Note: the PDK is modified. The flow below ran on ASAP7 with modified .lib files, in which the cells' delays, pin capacitances and power were randomly rescaled. The results are therefore not those of the original ASAP7. The other PDK files (.lef, .gds, wire RC) are unchanged.

### src/rtl/pc_fetch_unit.sv
// ============================================================================
// Module      : pc_fetch_unit
// Description : Program counter plus single-outstanding instruction fetch
//               sequencer with redirect discard and misalignment fault.
// Revision    : 1.0
// ============================================================================
`default_nettype none

module pc_fetch_unit #(
    parameter logic [31:0] RESET_VECTOR = 32'h0000_0000,
    parameter int          COUNT_W      = 32
) (
    input  logic               CLK,
    input  logic               RST_N,
    input  logic [31:0]        nis,
    input  logic               pc_write,
    output logic               imem_req,
    output logic [31:0]        imem_addr,
    input  logic               imem_ack,
    input  logic [31:0]        imem_rdata,
    output logic [31:0]        pc,
    output logic [31:0]        pc_plus_4,
    output logic [31:0]        ir,
    output logic               ir_valid,
    output logic               misaligned,
    output logic [COUNT_W-1:0] fetch_count
);

    typedef enum logic [1:0] {
        S_FETCH   = 2'd0,
        S_HOLD    = 2'd1,
        S_DISCARD = 2'd2,
        S_FAULT   = 2'd3
    } state_t;

    state_t             state_q;
    logic [31:0]        pc_q;
    logic [31:0]        addr_q;
    logic [31:0]        ir_q;
    logic               ir_valid_q;
    logic               req_q;
    logic               mis_q;
    logic [COUNT_W-1:0] cnt_q;

    logic [31:0]        tgt_d;
    logic               enter_d;
    logic               tgt_mis_d;

    // enter_d marks a cycle that starts a new fetch at tgt_d (or faults on it).
    // In DISCARD a simultaneous pc_write wins over the held pc.
    always_comb begin
        tgt_d     = pc_write ? nis : pc_q;
        tgt_mis_d = (tgt_d[1:0] != 2'b00);
        enter_d   = 1'b0;
        case (state_q)
            S_FETCH:   enter_d = req_q ? (imem_ack & pc_write) : pc_write;
            S_HOLD:    enter_d = pc_write;
            S_DISCARD: enter_d = imem_ack;
            S_FAULT:   enter_d = pc_write;
            default:   enter_d = 1'b0;
        endcase
    end

    always_ff @(posedge CLK or negedge RST_N) begin
        if (!RST_N) begin
            state_q    <= S_FETCH;
            pc_q       <= RESET_VECTOR;
            addr_q     <= RESET_VECTOR;
            ir_q       <= 32'h0;
            ir_valid_q <= 1'b0;
            req_q      <= 1'b0;
            mis_q      <= 1'b0;
            cnt_q      <= '0;
        end else begin
            case (state_q)
                S_FETCH: begin
                    // req_q low only in the first cycle after reset release
                    if (!req_q) begin
                        req_q <= 1'b1;
                    end else if (imem_ack && !pc_write) begin
                        ir_q       <= imem_rdata;
                        ir_valid_q <= 1'b1;
                        cnt_q      <= cnt_q + 1'b1;
                        req_q      <= 1'b0;
                        state_q    <= S_HOLD;
                    end else if (!imem_ack && pc_write) begin
                        pc_q    <= nis;
                        state_q <= S_DISCARD;
                    end
                end
                S_DISCARD: begin
                    if (pc_write) begin
                        pc_q <= nis;
                    end
                end
                default: begin
                end
            endcase

            if (enter_d) begin
                pc_q       <= tgt_d;
                ir_valid_q <= 1'b0;
                mis_q      <= tgt_mis_d;
                req_q      <= !tgt_mis_d;
                if (tgt_mis_d) begin
                    state_q <= S_FAULT;
                end else begin
                    state_q <= S_FETCH;
                    addr_q  <= tgt_d;
                end
            end
        end
    end

    assign imem_req    = req_q;
    assign imem_addr   = addr_q;
    assign pc          = pc_q;
    assign pc_plus_4   = pc_q + 32'd4;
    assign ir          = ir_q;
    assign ir_valid    = ir_valid_q;
    assign misaligned  = mis_q;
    assign fetch_count = cnt_q;

endmodule

`default_nettype wire

### config.mk
export PLATFORM = asap7
export DESIGN_NAME = pc_fetch_unit
export DESIGN_NICKNAME = d
export VERILOG_FILES = /design/src/rtl/pc_fetch_unit.sv
export SDC_FILE = /design/constraint.sdc
export NUM_CORES = 1
export LEC_CHECK = 0
export BC_NLDM_LIB_FILES = /design/modified/asap7sc7p5t_AO_RVT_FF_nldm_211120.lib /design/modified/asap7sc7p5t_INVBUF_RVT_FF_nldm_220122.lib /design/modified/asap7sc7p5t_OA_RVT_FF_nldm_211120.lib /design/modified/asap7sc7p5t_SIMPLE_RVT_FF_nldm_211120.lib /design/modified/asap7sc7p5t_SEQ_RVT_FF_nldm_220123.lib
export BUFFER_PORTS_ARGS = -buffer_cell BUFx2_ASAP7_75t_R
export CORE_AREA = 1 1 16.6 16.8
export CORNER = BC
export DETAILED_ROUTE_END_ITERATION = 7
export DIE_AREA = 0 0 17.6 17.8
export HOLD_SLACK_MARGIN = 15.0
export PLACE_DENSITY = 0.66
export SETUP_SLACK_MARGIN = 50.0
export SLEW_MARGIN = 20
export SYNTH_ARGS = -nofsm -noshare
export SYNTH_HDL_FRONTEND = slang
export SYNTH_SLANG_ARGS = --single-unit
### constraint.sdc
# times in ps, capacitances in fF
create_clock -name CLK -period 431 [get_ports CLK]
set_clock_uncertainty 5 [all_clocks]
set_input_delay 86.2 -clock CLK [delete_from_list [all_inputs] [get_ports CLK]]
set_output_delay 86.2 -clock CLK [all_outputs]
set_load 3 [all_outputs]
### asap7_excerpts/config.mk
# Excerpt of asap7/config.mk
# A value set with ?= is a default, which the design's own settings replace.
export DONT_USE_CELLS          = *x1p*_ASAP7* *xp*_ASAP7*
export DONT_USE_CELLS          += SDF* ICG*
export MIN_ROUTING_LAYER       ?= M2
export MIN_CLK_ROUTING_LAYER   ?= M4
export MAX_ROUTING_LAYER       ?= M7
### asap7_excerpts/tech.lef
# Excerpt of asap7/lef/asap7_tech_1x_201209.lef
LAYER M2
  TYPE ROUTING ;
  DIRECTION HORIZONTAL ;
  WIDTH 0.018 ;
  PITCH 0.045 0.036 ;
END M2
LAYER M3
  TYPE ROUTING ;
  DIRECTION VERTICAL ;
  PITCH 0.036 ;
  WIDTH 0.018 ;
END M3
LAYER M4
  TYPE ROUTING ;
  DIRECTION HORIZONTAL ;
  PITCH 0.048 ;
  WIDTH 0.024 ;
END M4
LAYER M5
  TYPE ROUTING ;
  DIRECTION VERTICAL ;
  PITCH 0.048 ;
  WIDTH 0.024 ;
END M5
LAYER M6
  TYPE ROUTING ;
  DIRECTION HORIZONTAL ;
  PITCH 0.064 ;
  WIDTH 0.032 ;
END M6
LAYER M7
  TYPE ROUTING ;
  DIRECTION VERTICAL ;
  PITCH 0.064 ;
  WIDTH 0.032 ;
  TYPE ROUTING ;
  DIRECTION VERTICAL ;
END M7
# Excerpt of asap7/lef/asap7sc7p5t_28_R_1x_220121a.lef
SITE asap7sc7p5t
  CLASS CORE ;
  SIZE 0.054 BY 0.270 ;
END asap7sc7p5t
### asap7_excerpts/setRC.tcl
# Excerpt of asap7/setRC.tcl
# kohm/um and fF/um, for estimates until the routed wires are extracted.
set_layer_rc -layer M2 -resistance 4.62311E-02 -capacitance 1.84542E-01
set_layer_rc -layer M3 -resistance 3.63251E-02 -capacitance 1.53955E-01
set_layer_rc -layer M4 -resistance 2.03083E-02 -capacitance 1.89434E-01
set_layer_rc -layer M5 -resistance 1.93005E-02 -capacitance 1.71593E-01
set_layer_rc -layer M6 -resistance 1.18619E-02 -capacitance 1.76146E-01
set_layer_rc -layer M7 -resistance 1.25311E-02 -capacitance 1.47030E-01
set_wire_rc -signal -resistance 3.23151E-02 -capacitance 1.73323E-01
set_wire_rc -clock -resistance 5.13971E-02 -capacitance 1.44549E-01
### asap7_excerpts/modified/cells.lib
/* Modified .lib (not the original ASAP7 values) */
/* Excerpt of the modified library that the flow read. Cells: for some kinds of gate, the type with
   the most instances after synthesis. It also covers part of the worst setup path after layout.
   Delay tables are given for some arcs of that path, cut to the rows and columns near its slews and
   loads. Of an arc's conditions, only those that set its delay on the path are kept. Further tables
   are examples, with their first few index points only. Units and nominal conditions, the same in
   each file, are given once. Other cells, attributes and tables are omitted. */
/* /design/modified/asap7sc7p5t_AO_RVT_FF_nldm_211120.lib (modified) */
library (asap7sc7p5t_AO_RVT_FF_nldm_211120) {
  delay_model : table_lookup;
  capacitive_load_unit (1,ff);
  leakage_power_unit : "1pW";
  time_unit : "1ps";
  voltage_unit : "1V";
  input_threshold_pct_fall : 50;
  input_threshold_pct_rise : 50;
  nom_voltage : 0.77;
  output_threshold_pct_fall : 50;
  output_threshold_pct_rise : 50;
  slew_lower_threshold_pct_fall : 10;
  slew_lower_threshold_pct_rise : 10;
  slew_upper_threshold_pct_fall : 90;
  slew_upper_threshold_pct_rise : 90;
  lu_table_template (delay_template_7x7_x1) {
    variable_1 : input_net_transition;
    variable_2 : total_output_net_capacitance;
  }
  cell (AO21x1_ASAP7_75t_R) {
    area : 0.08748;
    leakage_power () {
      value : 123.843;
    }
    pin (Y) {
      direction : output;
      function : "(A1 * A2) + (B)";
      timing () {
        related_pin : "A1";
        timing_sense : positive_unate;
        timing_type : combinational;
        cell_rise (delay_template_7x7_x1) {
          index_1 ("5, 10, 20");
          index_2 ("0.72, 1.44");
          values ( \
            "15.9972, 18.9483", \
            "17.1362, 20.0922", \
            "19.0221, 22.0321" \
          );
        }
      }
    }
    pin (A1) {
      direction : input;
      capacitance : 0.626208;
    }
    pin (A2) {
      direction : input;
      capacitance : 0.640515;
    }
    pin (B) {
      direction : input;
      capacitance : 0.640808;
    }
  }
}
/* /design/modified/asap7sc7p5t_INVBUF_RVT_FF_nldm_220122.lib (modified) */
library (asap7sc7p5t_INVBUF_RVT_FF_nldm_211120) {
  lu_table_template (delay_template_7x7_x1) {
    variable_1 : input_net_transition;
    variable_2 : total_output_net_capacitance;
  }
  cell (BUFx2_ASAP7_75t_R) {
    area : 0.0729;
    leakage_power () {
      value : 109.593;
    }
    pin (Y) {
      direction : output;
      function : "A";
    }
    pin (A) {
      direction : input;
      capacitance : 0.646287;
    }
  }
  cell (BUFx3_ASAP7_75t_R) {
    area : 0.08748;
    pin (Y) {
      direction : output;
      function : "A";
      timing () {
        related_pin : "A";
        timing_sense : positive_unate;
        timing_type : combinational;
        cell_fall (delay_template_7x7_x1) {
          index_1 ("10, 20, 40");
          index_2 ("2.88, 5.76");
          values ( \
            "15.8628, 18.6537", \
            "19.0357, 21.8319", \
            "23.8893, 26.8095" \
          );
        }
      }
    }
    pin (A) {
      direction : input;
      capacitance : 0.776735;
    }
  }
  cell (INVx1_ASAP7_75t_R) {
    area : 0.04374;
    leakage_power () {
      value : 59.0353;
    }
    pin (Y) {
      direction : output;
      function : "!A";
      timing () {
        related_pin : "A";
        timing_sense : negative_unate;
        timing_type : combinational;
        cell_rise (delay_template_7x7_x1) {
          index_1 ("5, 10");
          index_2 ("0.72, 1.44, 2.88");
          values ( \
            "6.48656, 8.95298, 13.7826", \
            "8.33247, 11.0532, 15.8611" \
          );
        }
      }
    }
    pin (A) {
      direction : input;
      capacitance : 0.656367;
    }
  }
}
/* /design/modified/asap7sc7p5t_OA_RVT_FF_nldm_211120.lib (modified) */
library (asap7sc7p5t_OA_RVT_FF_nldm_211120) {
  lu_table_template (delay_template_7x7_x1) {
    variable_1 : input_net_transition;
    variable_2 : total_output_net_capacitance;
  }
  cell (OA211x2_ASAP7_75t_R) {
    area : 0.11664;
    pin (Y) {
      direction : output;
      function : "(A1 * B * C) + (A2 * B * C)";
      timing () {
        related_pin : "B";
        timing_sense : positive_unate;
        timing_type : combinational;
        when : "(A1 * A2 * C)";
        cell_fall (delay_template_7x7_x1) {
          index_1 ("10, 20");
          index_2 ("1.44, 2.88");
          values ( \
            "35.8439, 39.6397", \
            "39.9725, 43.7737" \
          );
        }
      }
    }
    pin (A1) {
      direction : input;
      capacitance : 0.573636;
    }
    pin (A2) {
      direction : input;
      capacitance : 0.604644;
    }
    pin (B) {
      direction : input;
      capacitance : 0.463238;
    }
    pin (C) {
      direction : input;
      capacitance : 0.474097;
    }
  }
  cell (OA21x2_ASAP7_75t_R) {
    area : 0.10206;
    leakage_power () {
      value : 179.957;
    }
    pin (Y) {
      direction : output;
      function : "(A1 * B) + (A2 * B)";
    }
    pin (A1) {
      direction : input;
      capacitance : 0.655458;
    }
    pin (A2) {
      direction : input;
      capacitance : 0.687399;
    }
    pin (B) {
      direction : input;
      capacitance : 0.6745;
    }
  }
}
/* /design/modified/asap7sc7p5t_SIMPLE_RVT_FF_nldm_211120.lib (modified) */
library (asap7sc7p5t_SIMPLE_RVT_FF_nldm_250407) {
  lu_table_template (delay_template_7x7) {
    variable_1 : input_net_transition;
    variable_2 : total_output_net_capacitance;
  }
  power_lut_template (power_template_7x7) {
    variable_1 : input_transition_time;
    variable_2 : total_output_net_capacitance;
  }
  cell (AND2x2_ASAP7_75t_R) {
    area : 0.08748;
    cell_leakage_power : 235.785;
    leakage_power () {
      value : 235.785;
    }
    pin (Y) {
      direction : output;
      function : "(A * B)";
      timing () {
        related_pin : "A";
        timing_sense : positive_unate;
        timing_type : combinational;
        cell_rise (delay_template_7x7) {
          index_1 ("5, 10");
          index_2 ("1.44, 2.88, 5.76");
          values ( \
            "19.0577, 22.321, 27.9501", \
            "20.3298, 23.5899, 29.2117" \
          );
        }
      }
      internal_power () {
        related_pin : "B";
        rise_power (power_template_7x7) {
          index_1 ("5, 10");
          index_2 ("1.44, 2.88");
          values ( \
            "1.03368, 1.0682", \
            "1.01805, 1.04822" \
          );
        }
      }
    }
    pin (A) {
      direction : input;
      capacitance : 0.531595;
    }
    pin (B) {
      direction : input;
      capacitance : 0.54239;
    }
  }
  cell (NAND2x1_ASAP7_75t_R) {
    area : 0.08748;
    cell_leakage_power : 138.013;
    leakage_power () {
      value : 138.013;
    }
    pin (Y) {
      direction : output;
      function : "(!A) + (!B)";
      timing () {
        related_pin : "A";
        timing_sense : negative_unate;
        timing_type : combinational;
        cell_rise (delay_template_7x7) {
          index_1 ("5, 10");
          index_2 ("0.72, 1.44, 2.88");
          values ( \
            "5.9713, 7.51304, 10.51", \
            "7.23336, 8.78431, 11.8016" \
          );
        }
      }
    }
    pin (A) {
      direction : input;
      capacitance : 0.981872;
    }
    pin (B) {
      direction : input;
      capacitance : 0.9833;
    }
  }
  cell (NOR2x1_ASAP7_75t_R) {
    area : 0.08748;
    cell_leakage_power : 82.1125;
    leakage_power () {
      value : 82.1125;
    }
    pin (Y) {
      direction : output;
      function : "(!A * !B)";
      timing () {
        related_pin : "A";
        timing_sense : negative_unate;
        timing_type : combinational;
        cell_rise (delay_template_7x7) {
          index_1 ("5, 10, 20");
          index_2 ("0.72, 1.44, 2.88");
          values ( \
            "8.51189, 10.8817, 15.5169", \
            "10.0408, 12.4863, 17.1446", \
            "12.0106, 14.9263, 20.1024" \
          );
        }
      }
    }
    pin (A) {
      direction : input;
      capacitance : 1.27464;
    }
    pin (B) {
      direction : input;
      capacitance : 1.2919;
    }
  }
  cell (OR3x1_ASAP7_75t_R) {
    area : 0.08748;
    cell_leakage_power : 136.149;
    leakage_power () {
      value : 136.149;
    }
    pin (Y) {
      direction : output;
      function : "(A) + (B) + (C)";
    }
    pin (A) {
      direction : input;
      capacitance : 0.614473;
    }
    pin (B) {
      direction : input;
      capacitance : 0.576396;
    }
    pin (C) {
      direction : input;
      capacitance : 0.607492;
    }
  }
  cell (OR4x2_ASAP7_75t_R) {
    area : 0.11664;
    pin (Y) {
      direction : output;
      function : "(A) + (B) + (C) + (D)";
      timing () {
        related_pin : "D";
        timing_sense : positive_unate;
        timing_type : combinational;
        cell_fall (delay_template_7x7) {
          index_1 ("10, 20, 40");
          index_2 ("1.44, 2.88, 5.76");
          values ( \
            "37.5973, 41.3995, 47.4781", \
            "39.2985, 43.0988, 49.1817", \
            "42.3545, 46.1532, 52.242" \
          );
        }
      }
    }
    pin (A) {
      direction : input;
      capacitance : 0.617536;
    }
    pin (B) {
      direction : input;
      capacitance : 0.577132;
    }
    pin (C) {
      direction : input;
      capacitance : 0.574982;
    }
    pin (D) {
      direction : input;
      capacitance : 0.591932;
    }
  }
  cell (OR5x2_ASAP7_75t_R) {
    area : 0.13122;
    pin (Y) {
      direction : output;
      function : "(A) + (B) + (C) + (D) + (E)";
      timing () {
        related_pin : "A";
        timing_sense : positive_unate;
        timing_type : combinational;
        cell_fall (delay_template_7x7) {
          index_1 ("10, 20, 40");
          index_2 ("1.44, 2.88, 5.76");
          values ( \
            "38.483, 42.6371, 49.2883", \
            "41.2965, 45.4534, 52.1016", \
            "47.5977, 51.7199, 58.3511" \
          );
        }
      }
    }
    pin (A) {
      direction : input;
      capacitance : 0.533227;
    }
    pin (B) {
      direction : input;
      capacitance : 0.49119;
    }
    pin (C) {
      direction : input;
      capacitance : 0.489321;
    }
    pin (D) {
      direction : input;
      capacitance : 0.489204;
    }
    pin (E) {
      direction : input;
      capacitance : 0.528659;
    }
  }
  cell (TIEHIx1_ASAP7_75t_R) {
    area : 0.04374;
    cell_leakage_power : 2.15347;
    leakage_power () {
      value : 2.15347;
    }
    pin (H) {
      direction : output;
      function : "1";
    }
  }
  cell (XNOR2x2_ASAP7_75t_R) {
    area : 0.16038;
    cell_leakage_power : 359.67;
    leakage_power () {
      value : 359.67;
    }
    pin (Y) {
      direction : output;
      function : "(A * B) + (!A * !B)";
      timing () {
        related_pin : "A";
        timing_sense : non_unate;
        timing_type : combinational;
        cell_rise (delay_template_7x7) {
          index_1 ("5, 10, 20");
          index_2 ("1.44, 2.88");
          values ( \
            "28.8221, 31.9738", \
            "30.4281, 33.5873", \
            "33.2389, 36.3941" \
          );
        }
      }
      internal_power () {
        related_pin : "B";
        rise_power (power_template_7x7) {
          index_1 ("5, 10, 20");
          index_2 ("1.44, 2.88");
          values ( \
            "1.92189, 1.95222", \
            "1.90353, 1.93205", \
            "1.8924, 1.92149" \
          );
        }
      }
    }
    pin (A) {
      direction : input;
      capacitance : 1.02813;
    }
    pin (B) {
      direction : input;
      capacitance : 0.963623;
    }
  }
}
/* /design/modified/asap7sc7p5t_SEQ_RVT_FF_nldm_220123.lib (modified) */
library (asap7sc7p5t_SEQ_RVT_FF_nldm_220123) {
  lu_table_template (delay_template_7x7) {
    variable_1 : input_net_transition;
    variable_2 : total_output_net_capacitance;
  }
  power_lut_template (passive_power_template_7x1) {
    variable_1 : input_transition_time;
  }
  cell (DFFASRHQNx1_ASAP7_75t_R) {
    area : 0.37908;
    leakage_power () {
      value : 287.913;
    }
    pin (QN) {
      direction : output;
      function : "IQN";
      timing () {
        related_pin : "CLK";
        timing_sense : non_unate;
        timing_type : rising_edge;
        cell_fall (delay_template_7x7) {
          index_1 ("10, 20, 40");
          index_2 ("2.88, 5.76");
          values ( \
            "54.5728, 65.4551", \
            "57.742, 68.6249", \
            "62.4175, 73.3092" \
          );
        }
      }
    }
    pin (CLK) {
      direction : input;
      capacitance : 0.422648;
      internal_power () {
        when : "(!D * !RESETN * !SETN * !QN)";
        rise_power (passive_power_template_7x1) {
          index_1 ("5, 10");
          values ( \
            "0.498405, 0.491193" \
          );
        }
      }
    }
    pin (D) {
      direction : input;
      capacitance : 0.52368;
    }
    pin (RESETN) {
      direction : input;
      capacitance : 0.674444;
    }
    pin (SETN) {
      direction : input;
      capacitance : 0.978146;
    }
    ff (IQN,IQNN) {
      clear : "!SETN";
      clocked_on : "CLK";
      next_state : "!D";
      preset : "!RESETN";
    }
  }
}
(results with the modified .lib)
# Use of the excerpt's cells after synthesis
# synth_cell_usage
cell,count,total_area_um2
INVx1,134,5.861
DFFASRHQNx1,133,50.418
AND2x2,72,6.299
AO21x1,67,5.861
XNOR2x2,51,8.179
OA21x2,36,3.674
NAND2x1,32,2.799
OR3x1,26,2.274
BUFx2,24,1.750
NOR2x1,10,0.875
OA211x2,3,0.350
OR4x2,2,0.233
OR5x2,1,0.131
BUFx3,1,0.087
TIEHIx1,1,0.044
other types (11),60,6.444
total,653,95.280

# Worst setup path after layout, arc by arc
# Loads are pin plus wire capacitance. Wire resistance can move a delay away from a plain table lookup.
# layout_launch
path_kind,reg-to-output
launch_clock_arrival_ps,64.4
# layout_path_arcs
cell,arc,edge_in_out,input_wire_delay_ps,in_slew_ps,load_fF,cell_delay_ps,t_out_ps
DFFASRHQNx1,CLK to QN,rise to fall,0.0,11.6,3.14,56.0,120.4
OR5x2,A to Y,fall to fall,0.2,32.3,2.33,47.5,168.1
OR3x2,C to Y,fall to fall,0.6,19.3,2.45,33.4,202.1
OR3x2,C to Y,fall to fall,0.5,15.2,4.88,37.2,239.8
OR4x2,D to Y,fall to fall,0.9,23.7,1.69,40.5,281.1
OA211x2,B to Y,fall to fall,0.1,14.9,0.87,36.3,317.6
BUFx3,A to Y,fall to fall,0.1,12.7,3.14,16.9,334.6
# layout_capture
t_arrival_ps,334.8
required_ps,339.8
path_slack_ps,5.0

(results with the modified .lib)
==> results.ini <==
[routing]
via_count=6955
dr.pass1.iters=3
ant_nets=0
wire_per_inst_um=1.86
routed_via_density=6.00
wirelength_um=2160
drcViolationCount=0
drtIter0Drc=160

[finish]
diodes=0
nNetsFinal=1098
syn_to_final_growth_pct=33.7
post-route-cell-area_um2=127
layout-drive-gt1-share=0.453
fin_util=0.523

[synthesis]
async_flop_share=1.00
yosys_warnings=1
avgSynthCellArea_um2=0.146
yosysMostFrequentCell=INVx1
synth_common_cells=INVx1, DFFASRHQNx1, AND2x2
ys_seq_elements=133
synth_ff_type=DFFASRHQNx1
synth_top_area_frac=0.529
yosys.area.top_type=DFFASRHQNx1
synth_area_leaders=DFFASRHQNx1, XNOR2x2, AND2x2
yosysUniqueCellTypes=26
syn_inst=653
yosysSeqAreaShare=0.529
synth_area_um2=95.3

[timing]
final.setup.tns_ps=0
setup_viol=0
fmaxAchievable_ghz=2.35
fin_crit_sh=0.988
rsz0062_at_grt=true
slew_viol_final=0
slew_headroom=0.379
hold_viol_final=0
period_needed_ps=426
tightestPinTransition_ps=199

[global_routing]
grt_pass1_wl_um=3360
grt_overflow=0
grt_use_total=0.0831
grt_max_degree=61
first_global_vias=6632

[run]
drv_cap=0

[setup_path]
reg2reg_slack_ps=142
crit_path_end_kind=output port
cp_max_fo=6
start_kind=flop
arrival_ps=335
worstPathRequired_ps=340
crit_type=reg -> out

[power_and_ir_drop]
powerDensity_mw_per_mm2=16900
vdd_drop_max_mv=4.60
cellLeakagePower_nw=115

[clock_tree]
cts_root_buffer=BUFx4
cts.clk_slew.worst_paths_ps=12
cts_tree=done
cts_max_level=4
hold_buffers=0
cts_buffers=17
clock_latency_ps=66
cts_max_path_buffers=2
clock_sinks=133

[placed_design]
place_hpwl_um=1640
place_congestion=0.535
placed_area_um2=120
portBuffers=230

[floorplanning]
num_rows=58
die_h_um=17.8
initial_core_util=0.391
die_x_um=17.6
core_area_um2=244
pin_count=231
dieArea_um2=313

[hold_path]
hp-class=in -> reg

[run_status]
status=finished clean

==> cells in the final DEF, fill, tap and decap left out, types with 2 or more instances in the layout <==
cell	count
OR3x4	3
NOR2x1	9
BUFx3	36
BUFx6f	5
OR2x6	2
BUFx24	2
BUFx2	211
OR4x2	3
INVx3	4
NAND2x1	32
BUFx5	2
OR3x2	3
OR5x1	6
INVx1	134
OA211x2	3
AND2x2	71
INVx5	2
OA21x2	36
DFFASRHQNx1	133
OR2x2	13
OR3x1	25
TIEHIx1	133
OAI21x1	6
OR4x1	21
BUFx10	16
XNOR2x2	51
INVx4	3
AO21x1	67
AOI21x1	2
==> power by group <==
group | internal, mW | total [mW] | switching, mW
clock network | 0.312 | 0.501 | 0.189
registers | 0.849 | 0.924 | 0.0750
logic | 0.384 | 0.724 | 0.341
total | 1.55 | 2.15 | 0.604
==> path summary, 6_finish.rpt <==
path                           from             end  depth (start not counted)
min                          nis[0]      state_q[0]                          3
max reg2reg                imem_req    imem_addr[6]                          6
min in group asynchronous     RST_N   imem_addr[17]                          1
max                           pc[3]   pc_plus_4[27]                          6
max in group asynchronous     RST_N  fetch_count[9]                          2
min reg2reg                ir_valid        ir_valid                          1
==> repair_timing <==
item | 4_1_cts | 5_1_grt
pin swaps | 11 | 10
gates cloned | 0 | 0
setup buffers | 10 | 2
endpoints found under the setup margin | 19 | 21
gates resized for setup | 17 | 14
==> through the flow <==
stage	setup slack [ps]	cells	total power, mW	hold WS (ps)
2_1_floorplan	56.6	785	1.44	40.1
3_3_place_gp	37.1	1115	1.66	41.8
3_5_place_dp	33.9	1115	1.66	42.0
4_1_cts	1.46	1157	2.16	32.6
5_1_grt	-7.11	1159	2.21	31.2
6_report	5.00	1159	2.15	35.1
==> critical path: stages, from the launching register on <==
cell and delay (ps):
DFFASRHQNx1 56, OR5x2 48, OR3x2 33, OR3x2 37
OR4x2 40, OA211x2 36, BUFx3 17
==> cell type report <==
cell class	instances	area, µm²
flip-flops and latches	133	50.4
fillers	1400	116
tie cells	133	5.82
clock inverters	10	0.816
multi-input cells	360	37.4
repair buffers	251	19.2
clock buffers	22	4.55
inverters	134	5.86
well taps	116	3.38
==> flip-flops by register name (all words and copies together), names as in the netlist <==
signal       flops
imem_addr       32
ir_valid         1
state_q          2
ir              32
misaligned       1
pc              32
imem_req         1
fetch_count     32
==> kinds of logic after synthesis <==
logic type / count (synthesis) / share of synthesized area
buffers and inverters: 159 / 0.0808
XOR/XNOR: 53 / 0.0894
AND/OR/NAND/NOR: 192 / 0.185
flip-flops: 133 / 0.529
AO/OA/AOI/OAI: 115 / 0.115
other: 1 / 0.000459
==> metal layers <==
metal | track usage | wire (µm) | part of all wire
M7 | 0 | 0 | 0
M2 | 0.186 | 801 | 0.37
M5 | 0.0332 | 120 | 0.056
M4 | 0.0377 | 257 | 0.12
M3 | 0.156 | 975 | 0.45
M6 | 0 | 0 | 0
Note: power is estimated with default switching activity, not from simulation.
